<file path="src/rtl/mem_port_arbiter.sv">
// Arbiter sharing one single-ported memory between instruction fetch and data access.
// Data wins by default; a saturating starvation counter forces a fetch grant; aborted fetch responses are dropped.
module mem_port_arbiter #(
    parameter int unsigned STARVE_LIMIT = 4
) (
    input  logic        clk,
    input  logic        reset,
    input  logic        if_req,
    input  logic [63:0] if_addr,
    input  logic        if_abort,
    output logic        if_ready,
    output logic [31:0] if_rdata,
    input  logic        d_req,
    input  logic        d_we,
    input  logic [63:0] d_addr,
    input  logic [63:0] d_wdata,
    output logic        d_ready,
    output logic [63:0] d_rdata,
    output logic        mem_req,
    output logic        mem_we,
    output logic [63:0] mem_addr,
    output logic [63:0] mem_wdata,
    input  logic        mem_ack,
    input  logic [63:0] mem_rdata
);

    localparam int unsigned CNT_W = 4;

    typedef enum logic [1:0] {
        IDLE   = 2'd0,
        BUSY_F = 2'd1,
        BUSY_D = 2'd2
    } state_t;

    state_t             r_state;
    logic [CNT_W-1:0]   r_starve_cnt;
    logic               r_abort;
    logic               r_if_ready;
    logic [31:0]        r_if_rdata;
    logic               r_d_ready;
    logic [63:0]        r_d_rdata;
    logic               r_mem_req;
    logic               r_mem_we;
    logic [63:0]        r_mem_addr;
    logic [63:0]        r_mem_wdata;

    logic w_f_elig;
    logic w_d_elig;
    logic w_starved;
    logic w_grant_f;
    logic w_grant_d;

    // A requester is not re-granted on its own ready cycle
    assign w_f_elig  = if_req & ~r_if_ready & ~if_abort;
    assign w_d_elig  = d_req & ~r_d_ready;
    assign w_starved = (r_starve_cnt == CNT_W'(STARVE_LIMIT));
    assign w_grant_f = w_f_elig & (~w_d_elig | w_starved);
    assign w_grant_d = w_d_elig & ~w_grant_f;

    always_ff @(posedge clk or posedge reset) begin
        if (reset) begin
            r_state      <= IDLE;
            r_starve_cnt <= '0;
            r_abort      <= 1'b0;
            r_if_ready   <= 1'b0;
            r_if_rdata   <= '0;
            r_d_ready    <= 1'b0;
            r_d_rdata    <= '0;
            r_mem_req    <= 1'b0;
            r_mem_we     <= 1'b0;
            r_mem_addr   <= '0;
            r_mem_wdata  <= '0;
        end else begin
            r_if_ready <= 1'b0;
            r_d_ready  <= 1'b0;
            case (r_state)
                IDLE: begin
                    r_abort <= 1'b0;
                    if (w_grant_f) begin
                        r_mem_req    <= 1'b1;
                        r_mem_we     <= 1'b0;
                        r_mem_addr   <= if_addr;
                        r_mem_wdata  <= '0;
                        r_starve_cnt <= '0;
                        r_state      <= BUSY_F;
                    end else if (w_grant_d) begin
                        r_mem_req   <= 1'b1;
                        r_mem_we    <= d_we;
                        r_mem_addr  <= d_addr;
                        r_mem_wdata <= d_wdata;
                        r_state     <= BUSY_D;
                        // Count only data wins that kept a waiting fetch out
                        if (!w_f_elig) begin
                            r_starve_cnt <= '0;
                        end else if (!w_starved) begin
                            r_starve_cnt <= r_starve_cnt + CNT_W'(1);
                        end
                    end
                end
                BUSY_F: begin
                    if (mem_ack) begin
                        r_mem_req <= 1'b0;
                        r_mem_we  <= 1'b0;
                        r_abort   <= 1'b0;
                        r_state   <= IDLE;
                        if (!(r_abort || if_abort)) begin
                            r_if_ready <= 1'b1;
                            r_if_rdata <= mem_rdata[31:0];
                        end
                    end else if (if_abort) begin
                        r_abort <= 1'b1;
                    end
                end
                BUSY_D: begin
                    if (mem_ack) begin
                        r_mem_req <= 1'b0;
                        r_mem_we  <= 1'b0;
                        r_d_ready <= 1'b1;
                        r_state   <= IDLE;
                        if (!r_mem_we) begin
                            r_d_rdata <= mem_rdata;
                        end
                    end
                end
                default: r_state <= IDLE;
            endcase
        end
    end

    assign if_ready  = r_if_ready;
    assign if_rdata  = r_if_rdata;
    assign d_ready   = r_d_ready;
    assign d_rdata   = r_d_rdata;
    assign mem_req   = r_mem_req;
    assign mem_we    = r_mem_we;
    assign mem_addr  = r_mem_addr;
    assign mem_wdata = r_mem_wdata;

endmodule

</file>
<file path="config.mk">
export PLATFORM = asap7
export DESIGN_NAME = mem_port_arbiter
export DESIGN_NICKNAME = d
export VERILOG_FILES = /design/src/rtl/mem_port_arbiter.sv
export SDC_FILE = /design/constraint.sdc
export NUM_CORES = 1
export LEC_CHECK = 0
export BUFFER_PORTS_ARGS = -buffer_cell BUFx2_ASAP7_75t_R
export CAP_MARGIN = 20
export CORE_MARGIN = 1.5
export CORE_UTILIZATION = 27
export CORNER = TC
export DETAILED_ROUTE_END_ITERATION = 12
export HOLD_SLACK_MARGIN = 10.0
export SLEW_MARGIN = 20
export SYNTH_ARGS = -nofsm -noshare
export SYNTH_HDL_FRONTEND = slang
export SYNTH_SLANG_ARGS = --single-unit
</file>
<file path="constraint.sdc">
# times in ps, capacitances in fF
create_clock -name clk -period 900 [get_ports clk]
set_clock_uncertainty 15 [all_clocks]
set_input_delay 90 -clock clk [delete_from_list [all_inputs] [get_ports clk]]
set_output_delay 90 -clock clk [all_outputs]
set_load 10 [all_outputs]
</file>
==> results.txt, run 1 <==
----------------------------------------------------
[Drt]
  Routed WL ... 5091 µm
  Total number of vias ... 13760
  Routed wire per std cell ... approximately 2.4 µm
  Antenna Violating Nets Remaining ... 0
  Number of optimization iterations in the first detailed-route pass ... 5
  Starting DRC count in detailed routing ... 255
  Average via count per standard cell ... 6.365
  DRC violations left ... 0

[Layout]
  Number of nets in the layout ... around 2200
  Count of antenna diodes in the layout ... 0
  Final standard cell count with taps included and fillers excluded ... approximately 2200
  Area Growth Syn to Fin ... 38.07%
  Layout cell share with drive strength beyond 1 ... 51.79%

[Setup path]
  Largest fanout on the critical path ... 40
  Nature of the critical path startpoint ... flip-flop
  Critical Path RT ... 950 ps
  Critical path arrival ... 523 ps
  Setup Crit Path Kind ... reg -> reg
  Kind of end point of the critical path ... flip-flop

[Placement]
  Routability-driven placement congestion ratio ... 0.5616
  Cell Count Post-Placement ... 1999
  IO Port Bufs ... 490
  HPWL after detailed placement ... between 3000 and 4000 µm
  Pre-CTS worst setup slack ... 370.3 ps

[Floorplanning]
  IO Pins ... 491
  Core Region ... ~630 µm²
  Horizontal extent of the die ... 28.18 µm
  Die height ... 28.18 µm
  Number of standard-cell rows in the floorplan ... between 90 and 100
  Die area ... 794.2 µm²
  Starting density of the core ... 27.39%

[Pwr]
  Leakage power of the design ... 159.8 nW
  Areal power density over the cells ... 9044 mW/mm²
  Total Power Consumption ... 0.002138 W
  Peak supply drop ... 2353 µV

[Global routing]
  Gr busiest metal ... M2
  Overall fraction of global-route tracks in use ... 7.329%
  Number of global-route vias before repair ... 12650
  Global-route wire length before repair ... 7464 µm
  Global Route M4 Usage ... 4.716%
  Maximum number of pins on one net before global-route repair ... 157
  Overflow after GRT ... 0
  M2 routing resource usage after global routing ... 15.18%
  M3 track utilization from global routing ... 13.51%

[Run]
  Max-Cap Viols ... 0

[Timing]
  Maximum frequency from static timing analysis ... 2115 MHz
  Endpoints failing hold ... 0
  Shortest clock period the worst path allows after layout ... 472.9 ps
  Fin worst setup slack ... roughly 430 ps
  Relative slew slack ... 21.36%
  RSZ-0062 raised after global routing ... no
  Sum of negative setup slack ... 0 ps
  Setup violations, final ... 0
  Actual slew at the worst max-slew pin ... 251.7 ps
  Number of pins with negative max-slew slack in the final report ... 0
  Part of the cycle the worst path needs ... 52.55%

[Clock network]
  CTS clk-pin slew, worst paths ... roughly 15 ps
  CTS buffer count ... 16
  Clk sinks ... 235
  Skew-Pair Late Insertion Delay ... about 86 ps
  Post-cts gate resize count ... 0
  Clock Path Buffers ... 3
  Clock tree from TritonCTS ... done
  CTS H-tree lvls ... 1
  Clock Root Buffer ... BUFx8_ASAP7_75t_R

[Synthesis]
  Mean cell area of the mapped netlist ... ~0.15 µm²
  Flop and latch count out of synthesis ... 235
  Sequential-to-total area share from yosys stat ... 52.03%
  Synthesized netlist cell count ... 1115
  Synth unique cells ... 32
  Mapped cell area ... ~170 µm²
  Warning count from the yosys run ... 1

[Status]
  Status ... completed

[Hold path]
  Hold crit path type ... in -> reg

----------------------------------------------------
[where the power goes]
group          total, W  switching [W]  internal (W)  leakage, nW
logic           0.00128       0.000871      0.000408          108
clock network  0.000265       0.000113      0.000152         10.2
registers      0.000594      0.0000642      0.000529         42.1
[registers in the layout, indices dropped and copies added (netlist names)]
signal,flops
if_ready,1
if_rdata,32
d_rdata,64
mem_wdata,64
d_ready,1
r_starve_cnt,4
mem_addr,64
r_abort,1
mem_req,1
mem_we,1
r_state,2
[metrics by stage]
step                      instance area [µm²]  utilization (%)  hold slack (ps)
after floorplan                         181.4                -            40.14
after global placement                  217.8            34.85            42.56
after detailed placement                217.8            34.85            43.26
after CTS                               233.9            37.42            10.26
after global routing                    236.4            37.82            10.27
final                                   236.4            37.82            15.48
[critical path, stage by stage (launching register included)]
cell                     delay, ps
DFFASRHQNx1_ASAP7_75t_R         81
AND2x2_ASAP7_75t_R              33
BUFx3_ASAP7_75t_R               36
NAND2x2_ASAP7_75t_R             91
BUFx3_ASAP7_75t_R               79
OA31x2_ASAP7_75t_R              62
[final timing paths]
check                                   start       endpoint  slack [ps]  cells past startpoint
worst max-delay path               r_state[0]    mem_addr[2]         427                      5
worst min-delay path            mem_rdata[28]    d_rdata[28]          15                      2
worst max register to register     r_state[0]    mem_addr[2]         427                      5
worst min register to register        mem_req        mem_req          42                      1
max in group asynchronous               reset  mem_wdata[14]         679                      5
min in group asynchronous               reset    d_rdata[34]          22                      3
[layout by cell type (no fill, tap or decap), drive strengths merged, types with 2 or more instances in the layout]
master,instances
DFFASRHQN,235
TIEHI,235
NAND2,68
BUF,666
OR5,2
AND3,69
OR2,34
INV,238
AND2,5
AO21,68
AO221,3
NOR2,6
OA31,65
OA21,161
OAI21,2
AND4,2
AO22,64
[per-layer routing]
layer	routed length (µm)	up-vias	share of wire, %
M1	-	4998	-
M7	0	-	0
M4	823	257	16
M6	0	0	0
M2	1746	7448	34
M5	348	0	6.8
M3	2173	1059	43
[cells by family after synthesis]
| group | Yosys count | synth area share (%) |
|---|---|---|
| DFF | 235 | 52.03 |
| other | 1 | 0.02555 |
| buffers and inverters | 322 | 10.46 |
| xor gates and xnor gates | 1 | 0.09367 |
| and+or+nand+nor | 188 | 9.776 |
| AOI/OAI and AO/OA | 368 | 27.62 |
[cell type report]
cell class | count | area [µm²]
Clock buffer | 26 | 6.576
Clock inverter | 1 | 0.1021
Fill cell | 2876 | 388.7
Multi-Input combinational cell | 557 | 64.18
Sequential cell | 235 | 89.08
Tap cell | 231 | 6.736
Timing Repair Buffer | 640 | 49.00
Inverter | 237 | 10.42
Tie cell | 235 | 10.28
[cell usage after synthesis, drive strengths merged]
| master | instances | share of area [%] |
|---|---|---|
| NOR2 | 6 | 0.31 |
| NAND2 | 68 | 3.6 |
| XOR2 | 1 | 0.094 |
| OR5 | 2 | 0.14 |
| AO31 | 1 | 0.14 |
| AND3 | 69 | 3.5 |
| OA21 | 161 | 9.6 |
| INV | 237 | 6.1 |
| OAI21 | 2 | 0.14 |
| AOI211 | 1 | 0.10 |
| AO221 | 3 | 0.26 |
| OR3 | 1 | 0.051 |
| AND2 | 5 | 0.26 |
| OA211 | 1 | 0.068 |
| AOI21 | 1 | 0.068 |
| AO22 | 64 | 5.4 |
| BUF | 85 | 4.4 |
| TIEHI | 1 | 0.026 |
| AND4 | 2 | 0.12 |
| OR2 | 34 | 1.7 |
| OR4 | 1 | 0.060 |
| DFFASRHQN | 235 | 52 |
| AO32 | 1 | 0.068 |
| AO21 | 68 | 3.5 |
| OA31 | 65 | 8.3 |
[timing repair]
item,4_1_cts,5_1_grt
hold buffers,129,0
setup buffers,0,0
hold endpoints to repair,160,0
(Power assumes the default switching activity.)
==> inputs of run 2 (changes only) <==
==> constraint.sdc (replaced) <==
# times in ps, capacitances in fF
create_clock -name clk -period 450 [get_ports clk]
set_clock_uncertainty 15 [all_clocks]
set_input_delay 45 -clock clk [delete_from_list [all_inputs] [get_ports clk]]
set_output_delay 45 -clock clk [all_outputs]
set_load 10 [all_outputs]
==> run 2 against run 1 <==
Against the previous run: critical endpoint is now mem_addr[50]; sequential share of layout area shrank 5.9 points; sequential cell count stayed put; setup slack got worse by 370 ps; combinational power grew 130%; critical path depth up 1; power is 120% higher; via count grew 23%; die area is the same; hold slack got worse by 4.5 ps; global-route usage grew 0.73 points; cell count is 28% higher.
==> results.txt, run 2 (synthesis gave the netlist of run 1 again) <==
----------------------------------------------------
[Placement]
  IO Port Bufs ... 490 (unchanged)
  Pre-CTS worst setup slack ... 91.46 ps (-278.8 ps)
  HPWL after detailed placement ... 3827 µm (+3.6%)
  Routability-driven placement congestion ratio ... 0.5656 (+0.71%)

[Layout]
  Number of nets in the layout ... 2803 (+28%)
  Most common library cell in the layout ignoring fill and taps ... BUFx2_ASAP7_75t_R
  Top library cells by usage in the layout, fill and taps aside ... BUFx2_ASAP7_75t_R, INVx1_ASAP7_75t_R, DFFASRHQNx1_ASAP7_75t_R, TIEHIx1_ASAP7_75t_R, OA21x2_ASAP7_75t_R
  Layout cell share with drive strength beyond 1 ... 63.45% (+12 points)
  Area Growth Syn to Fin ... 63.84%
  Final Core Density ... 44.88% (+7.1 points)
  Count of antenna diodes in the layout ... 0 (unchanged)

[Timing]
  Part of the cycle the worst path needs ... 86.43% (+34 points)
  Setup violations, final ... 0 (unchanged)
  Relative slew slack ... 37.51% (+16 points)
  Number of pins with negative max-slew slack in the final report ... 0 (unchanged)
  Fin worst setup slack ... 61.08 ps (-366.0 ps)
  Shortest clock period the worst path allows after layout ... 388.9 ps (-83.98 ps)
  Maximum frequency from static timing analysis ... 2571 MHz (+22%)
  Post-Route Hold Slack ... 10.98 ps (-4.503 ps)
  Sum of negative setup slack ... 0 ps (unchanged)
  Actual slew at the worst max-slew pin ... 200.0 ps (-51.70 ps)
  RSZ-0062 raised after global routing ... no
  Endpoints failing hold ... 0 (unchanged)

[Setup path]
  Worst path cell trace ... NAND2x2 > OA31x2 > BUFx6f > OA21x2 > OA31x2 > BUFx2
  Critical Path RT ... 503 ps (-447 ps)
  R2r endpoint ... mem_addr[50]
  Most numerous cell on the critical path ... OA31x2_ASAP7_75t_R
  Setup Crit Path Kind ... reg -> reg
  Count of buffering cells on the critical path with inverters included ... 2 (unchanged)
  Kind of end point of the critical path ... flip-flop
  Reg2Reg Launch Point ... r_starve_cnt[0]
  Critical path's slowest cell ... DFFASRHQNx1_ASAP7_75t_R
  Largest fanout on the critical path ... 31 (-23%)
  Setup slack of the worst register-to-register path ... 61 ps (-366 ps)
  Maximum cell stage delay along the critical path ... 92 ps (about the same)
  Nature of the critical path startpoint ... flip-flop
  Crit. path cell count ... 6 (+1)
  Critical Path Sink ... mem_addr[50]
  Cell family contributing the most delay on the critical path ... compound AO/OA/AOI/OAI gates
  Number of cells on the worst reg-to-reg path ... 6 (+1)
  Critical path arrival ... 441 ps (-81 ps)
  Worst setup path start ... r_starve_cnt[0]

[Status]
  Status ... completed

[Drt]
  Routed wire per std cell ... 2.142 µm (-9.0%)
  Total number of vias ... 16900 (+23%)
  DRC violations left ... 0 (unchanged)
  Starting DRC count in detailed routing ... 270 (+5.9%)
  WL M2 ... 1969 µm (+13%)
  Average via count per standard cell ... 6.082 (-4.5%)
  Antenna Violating Nets Remaining ... 0 (unchanged)
  Number of optimization iterations in the first detailed-route pass ... 4 (-1)
  Routed wl M4 ... 878 µm (+6.7%)
  Routed WL ... 5950 µm (+17%)
  Wire length on M3 ... 2809 µm (+29%)

[Run]
  Max-Cap Viols ... 0 (unchanged)

[Clock network]
  Clock tree from TritonCTS ... done
  Skew-Pair Late Insertion Delay ... 88 ps (about the same)
  CTS clk-pin slew, worst paths ... 22 ps (+7 ps)
  CTS buffer count ... 16 (unchanged)
  CTS H-tree lvls ... 1 (unchanged)
  Post-CTS setup repair buffer count ... 0 (unchanged)
  Clock Path Buffers ... 3 (unchanged)
  Clk sinks ... 235 (unchanged)
  Clock Root Buffer ... BUFx8_ASAP7_75t_R

[Pwr]
  Comb pwr share ... 63.1% (+3.3 points)
  Proportion of power drawn by the clock network ... 11.2% (-1.2 points)
  Total Power Consumption ... 0.004629 W (+120%)
  Total net switching power ... 0.002220 W (+110%)
  Peak supply drop ... 5302 µV (+130%)
  Switching share of power ... 47.95% (-1.1 points)
  Sequential fraction of design power ... 25.7% (-2.1 points)
  Leakage power of the design ... 203.0 nW (+27%)
  Areal power density over the cells ... 16500 mW/mm² (+82%)
  Cell internal pwr ... 0.002409 W (+120%)

[Floorplanning]
  Die height ... 28.18 µm (unchanged)
  IO Pins ... 491 (unchanged)
  Starting density of the core ... 27.39% (unchanged)
  Horizontal extent of the die ... 28.18 µm (unchanged)
  Core Region ... 625.1 µm² (unchanged)
  Die area ... 794.2 µm² (unchanged)
  Number of standard-cell rows in the floorplan ... 92 (unchanged)

[Global routing]
  Global-route wire length before repair ... 8228 µm (+10%)
  Number of global-route vias before repair ... 14310 (+13%)
  Maximum number of pins on one net before global-route repair ... 90 (-43%)
  Overall fraction of global-route tracks in use ... 8.055% (+0.73 points)
  Overflow after GRT ... 0 (unchanged)

[Hold path]
  Hold crit path type ... in -> reg
  Hold path depth ... 5 (+3)

----------------------------------------------------
run 2: area by class of cell:
type,instances,area (µm²)
timing repair buffer,1258,93.08
tap,231,6.736
inverter,237,10.45
clock inverter,3,0.7582
multi-input combinational,557,64.18
sequential,235,89.08
tie,235,10.28
fill,2802,344.6
clock buffer,22,5.949
run 2: what timing repair did:
action	CTS	global route
hold buffers	407	339
hold endpoints to repair	321	118
gates resized for setup	0	0
run 2: power groups by stage:
stage,logic (W),registers [W],clock network (W)
CTS,0.00277,0.00119,0.000526
detailed placement,0.00253,0.00120,0
global placement,0.00252,0.00120,0
global route,0.00301,0.00121,0.000545
finish,0.00292,0.00119,0.000518
floorplan,0.00206,0.00119,0
run 2: tightest hold or removal path: stages:
cell,delay (ps)
BUFx2_ASAP7_75t_R,16
BUFx2_ASAP7_75t_R,18
BUFx2_ASAP7_75t_R,17
AO22x2_ASAP7_75t_R,18
BUFx2_ASAP7_75t_R,18
run 2: worst min-delay path by stage:
stage / startpoint / endpoint / slack [ps]
final: d_wdata[30] / mem_wdata[30] / 11
after global routing: d_wdata[30] / mem_wdata[30] / 9
after global placement: mem_req / mem_req / 42
after floorplan: mem_ack / d_ready / 33
after CTS: if_addr[7] / mem_addr[7] / -29
after detailed placement: mem_req / mem_req / 42
run 2: metal layers:
layer	track usage, %	vias up
M7	0	-
M6	0	0
M5	2.495	6
M4	4.764	292
M3	15.41	1365
M2	17.04	9001
M1	-	6232
run 2: metrics by stage:
step | instance area [µm²] | instances
finish | 280.5 | 2778
global route | 280.5 | 2778
CTS | 255.4 | 2438
detailed placement | 219.0 | 2006
global placement | 219.0 | 2006
floorplan | 181.5 | 1349
==> inputs of run 3 (changes only) <==
--- a/config.mk
+++ b/config.mk
@@ -6,12 +6,12 @@
 export NUM_CORES = 1
 export LEC_CHECK = 0
 export BUFFER_PORTS_ARGS = -buffer_cell BUFx2_ASAP7_75t_R
-export CAP_MARGIN = 20
 export CORE_MARGIN = 1.5
 export CORE_UTILIZATION = 27
 export CORNER = TC
 export DETAILED_ROUTE_END_ITERATION = 12
 export HOLD_SLACK_MARGIN = 10.0
+export MAX_ROUTING_LAYER = M5
 export SLEW_MARGIN = 20
 export SYNTH_ARGS = -nofsm -noshare
 export SYNTH_HDL_FRONTEND = slang
==> run 3 against run 2 <==
Against the previous run: power fell by 1.8%; sequential cell count unchanged; critical path depth is 1 lower; core utilization down 1.2 points; global-route usage grew 2.3 points; count of clock-buffer cells in the layout down 5; sequential power about the same; clock power is 12% lower.
==> results.txt, run 3 (synthesis gave the netlist of run 1 again) <==
----------------------------------------------------
[Status]
  Status ... completed

[Setup path]
  Setup Crit Path Kind ... reg -> reg
  Number of cells on the worst reg-to-reg path ... 5 (-1)
  Nature of the critical path startpoint ... flip-flop
  Maximum cell stage delay along the critical path ... 83 ps (-9 ps)
  Critical path arrival ... 418 ps (-24 ps)
  R2r endpoint ... mem_wdata[55]
  Setup slack of the worst register-to-register path ... 81 ps (+19 ps)
  Critical Path RT ... 498 ps (-4 ps)
  Worst setup path start ... r_state[0]
  Reg2Reg Launch Point ... r_state[0]
  Critical path's slowest cell ... DFFASRHQNx1_ASAP7_75t_R
  Worst path cell trace ... AND2x2 > NAND2x2 > BUFx6f > AO22x2 > BUFx2
  Kind of end point of the critical path ... flip-flop
  Cell family contributing the most delay on the critical path ... simple AND/OR/NAND/NOR gates
  Count of buffering cells on the critical path with inverters included ... 2 (unchanged)
  Largest fanout on the critical path ... 55 (+77%)

[Drt]
  Antenna Violating Nets Remaining ... 0 (unchanged)
  Total number of vias ... 16180 (-4.3%)
  Number of optimization iterations in the first detailed-route pass ... 4 (unchanged)
  Starting DRC count in detailed routing ... 300 (+11%)
  DRC violations left ... 0 (unchanged)
  Routed wire per std cell ... 2.119 µm (-1.1%)
  Routed WL ... 5726 µm (-3.8%)
  Average via count per standard cell ... 5.987 (-1.6%)

[Placement]
  HPWL after detailed placement ... 3896 µm (+1.8%)
  Pre-CTS worst setup slack ... 114.2 ps (+22.77 ps)
  IO Port Bufs ... 490 (unchanged)
  Routability-driven placement congestion ratio ... 0.6241 (+10%)
  Cell Count Post-Placement ... 2009 (+0.15%)

[Hold path]
  Sink of the worst hold path ... mem_wdata[43]
  Hold_sp ... d_wdata[43]
  Hold path depth ... 5 (unchanged)
  Hold crit path type ... in -> reg

[Global routing]
  Overall fraction of global-route tracks in use ... 10.39% (+2.3 points)
  Gr busiest metal ... M2
  Global Route M4 Usage ... 3.925% (-0.84 points)
  M2 routing resource usage after global routing ... 17.08% (+0.035 points)
  Overflow after GRT ... 0 (unchanged)
  Global-route wire length before repair ... 8123 µm (-1.3%)
  Maximum number of pins on one net before global-route repair ... 75 (-17%)
  Number of global-route vias before repair ... 14630 (+2.2%)
  M3 track utilization from global routing ... 15.49% (+0.085 points)

[Clock network]
  Post-CTS setup repair buffer count ... 0 (unchanged)
  Count of hold buffers inserted by post-cts repair ... 409 (+0.49%)
  Post-cts gate resize count ... 0 (unchanged)
  Clock Path Buffers ... 3 (unchanged)
  Clock Root Buffer ... BUFx8_ASAP7_75t_R
  Clk sinks ... 235 (unchanged)
  CTS buffer count ... 15 (-1)
  CTS H-tree lvls ... 1 (unchanged)
  Skew-Pair Late Insertion Delay ... 83 ps (-5 ps)
  CTS clk-pin slew, worst paths ... 19 ps (-3 ps)
  Clock tree from TritonCTS ... done

[Timing]
  RSZ-0062 raised after global routing ... no
  Endpoints failing hold ... 0 (unchanged)
  Shortest clock period the worst path allows after layout ... 369.4 ps (-19.49 ps)
  Fin worst setup slack ... 80.57 ps (+19.49 ps)
  Number of pins with negative max-slew slack in the final report ... 0 (unchanged)
  Setup violations, final ... 0 (unchanged)
  Sum of negative setup slack ... 0 ps (unchanged)
  Part of the cycle the worst path needs ... 82.10% (-4.3 points)
  Actual slew at the worst max-slew pin ... 277.0 ps (+77.07 ps)
  Maximum frequency from static timing analysis ... 2707 MHz (+5.3%)
  Relative slew slack ... 13.43% (-24 points)

[Pwr]
  Areal power density over the cells ... 16640 mW/mm² (+0.80%)
  Peak supply drop ... 5368 µV (+1.2%)
  Leakage power of the design ... 193.9 nW (-4.5%)

[Floorplanning]
  Die height ... 28.18 µm (unchanged)
  Starting density of the core ... 27.39% (unchanged)
  Core Region ... 625.1 µm² (unchanged)
  IO Pins ... 491 (unchanged)
  Horizontal extent of the die ... 28.18 µm (unchanged)
  Number of standard-cell rows in the floorplan ... 92 (unchanged)
  Die area ... 794.2 µm² (unchanged)

[Layout]
  Fill cell count ... 2780 (-0.79%)
  Area Growth Syn to Fin ... 59.58%
  Count of antenna diodes in the layout ... 0 (unchanged)
  Final Core Density ... 43.71% (-1.2 points)
  Number of nets in the layout ... 2726 (-2.7%)
  Final standard cell count with taps included and fillers excluded ... 2702 (-2.7%)
  Most common library cell in the layout ignoring fill and taps ... BUFx2_ASAP7_75t_R
  Layout cell share with drive strength beyond 1 ... 62.32% (-1.1 points)
  Top library cells by usage in the layout, fill and taps aside ... BUFx2_ASAP7_75t_R, INVx1_ASAP7_75t_R, DFFASRHQNx1_ASAP7_75t_R, TIEHIx1_ASAP7_75t_R, OA21x2_ASAP7_75t_R

[Run]
  Max-Cap Viols ... 0 (unchanged)

----------------------------------------------------
==> run 3: cell types whose count changed in the layout (fill, tap and decap cells not counted) <==
| cell | delta |
|---|---|
| INVx5_ASAP7_75t_R | +2 |
| BUFx16f_ASAP7_75t_R | -2 |
| BUFx10_ASAP7_75t_R | -3 |
| INVx4_ASAP7_75t_R | +3 |
| BUFx8_ASAP7_75t_R | -3 |
| CKINVDCx5p33_ASAP7_75t_R | -1 |
| BUFx2_ASAP7_75t_R | -77 |
| BUFx3_ASAP7_75t_R | +3 |
| INVx6_ASAP7_75t_R | +1 |
| CKINVDCx10_ASAP7_75t_R | -1 |
| INVx3_ASAP7_75t_R | +1 |
| BUFx24_ASAP7_75t_R | -1 |
| BUFx6f_ASAP7_75t_R | +2 |
==> run 3: layout make-up <==
type	instances	area, µm²	share of cell area [%]
clock buffers	17	4.651	1.702
repair buffers	1182	87.10	31.88
flip-flops and latches	235	89.08	32.60
well taps	231	6.736	2.465
tie cells	235	10.28	3.762
inverters	237	10.45	3.826
clock inverters	8	0.7436	0.2721
multi-input cells	557	64.18	23.49
==> run 3: worst reg2reg max path: stages (launching register included) <==
cell and delay [ps]:
DFFASRHQNx1_ASAP7_75t_R 83, AND2x2_ASAP7_75t_R 53, NAND2x2_ASAP7_75t_R 61, BUFx6f_ASAP7_75t_R 52, AO22x2_ASAP7_75t_R 69, BUFx2_ASAP7_75t_R 18
==> run 3: how the worst max path moves through the flow <==
stage / endpoint / slack, ps / depth (start not counted)
3_3_place_gp: mem_wdata[58] / 117 / 4
3_5_place_dp: mem_wdata[42] / 114 / 4
2_1_floorplan: d_rdata[0] / 75 / 1
6_report: mem_wdata[55] / 81 / 5
5_1_grt: mem_wdata[55] / 73 / 5
4_1_cts: mem_wdata[58] / 90 / 5
==> run 3: power by group <==
part / internal [W] / total [W] / switching, W
logic: 0.00106 / 0.00290 / 0.00184
clock network: 0.000227 / 0.000457 / 0.000230
registers: 0.00106 / 0.00119 / 0.000132
==> run 3: layer usage <==
layer  part of all wire (%)  vias up  wire length, µm
M4                       13      264              749
M6                        0        0                0
M1                        -     6079                -
M7                        0        -                0
M5                      5.4        0              312
M3                       47     1187             2708
M2                       34     8646             1956
==> run 3: metrics by stage <==
stage | power [W] | hold slack (ps) | cell area, µm²
floorplan | 0.003246 | 33.03 | 181.5
global placement | 0.003726 | 42.54 | 219.1
detailed placement | 0.003739 | 42.77 | 219.1
CTS | 0.004437 | -22.14 | 254.3
global route | 0.004677 | 9.764 | 273.2
finish | 0.004545 | 13.01 | 273.2
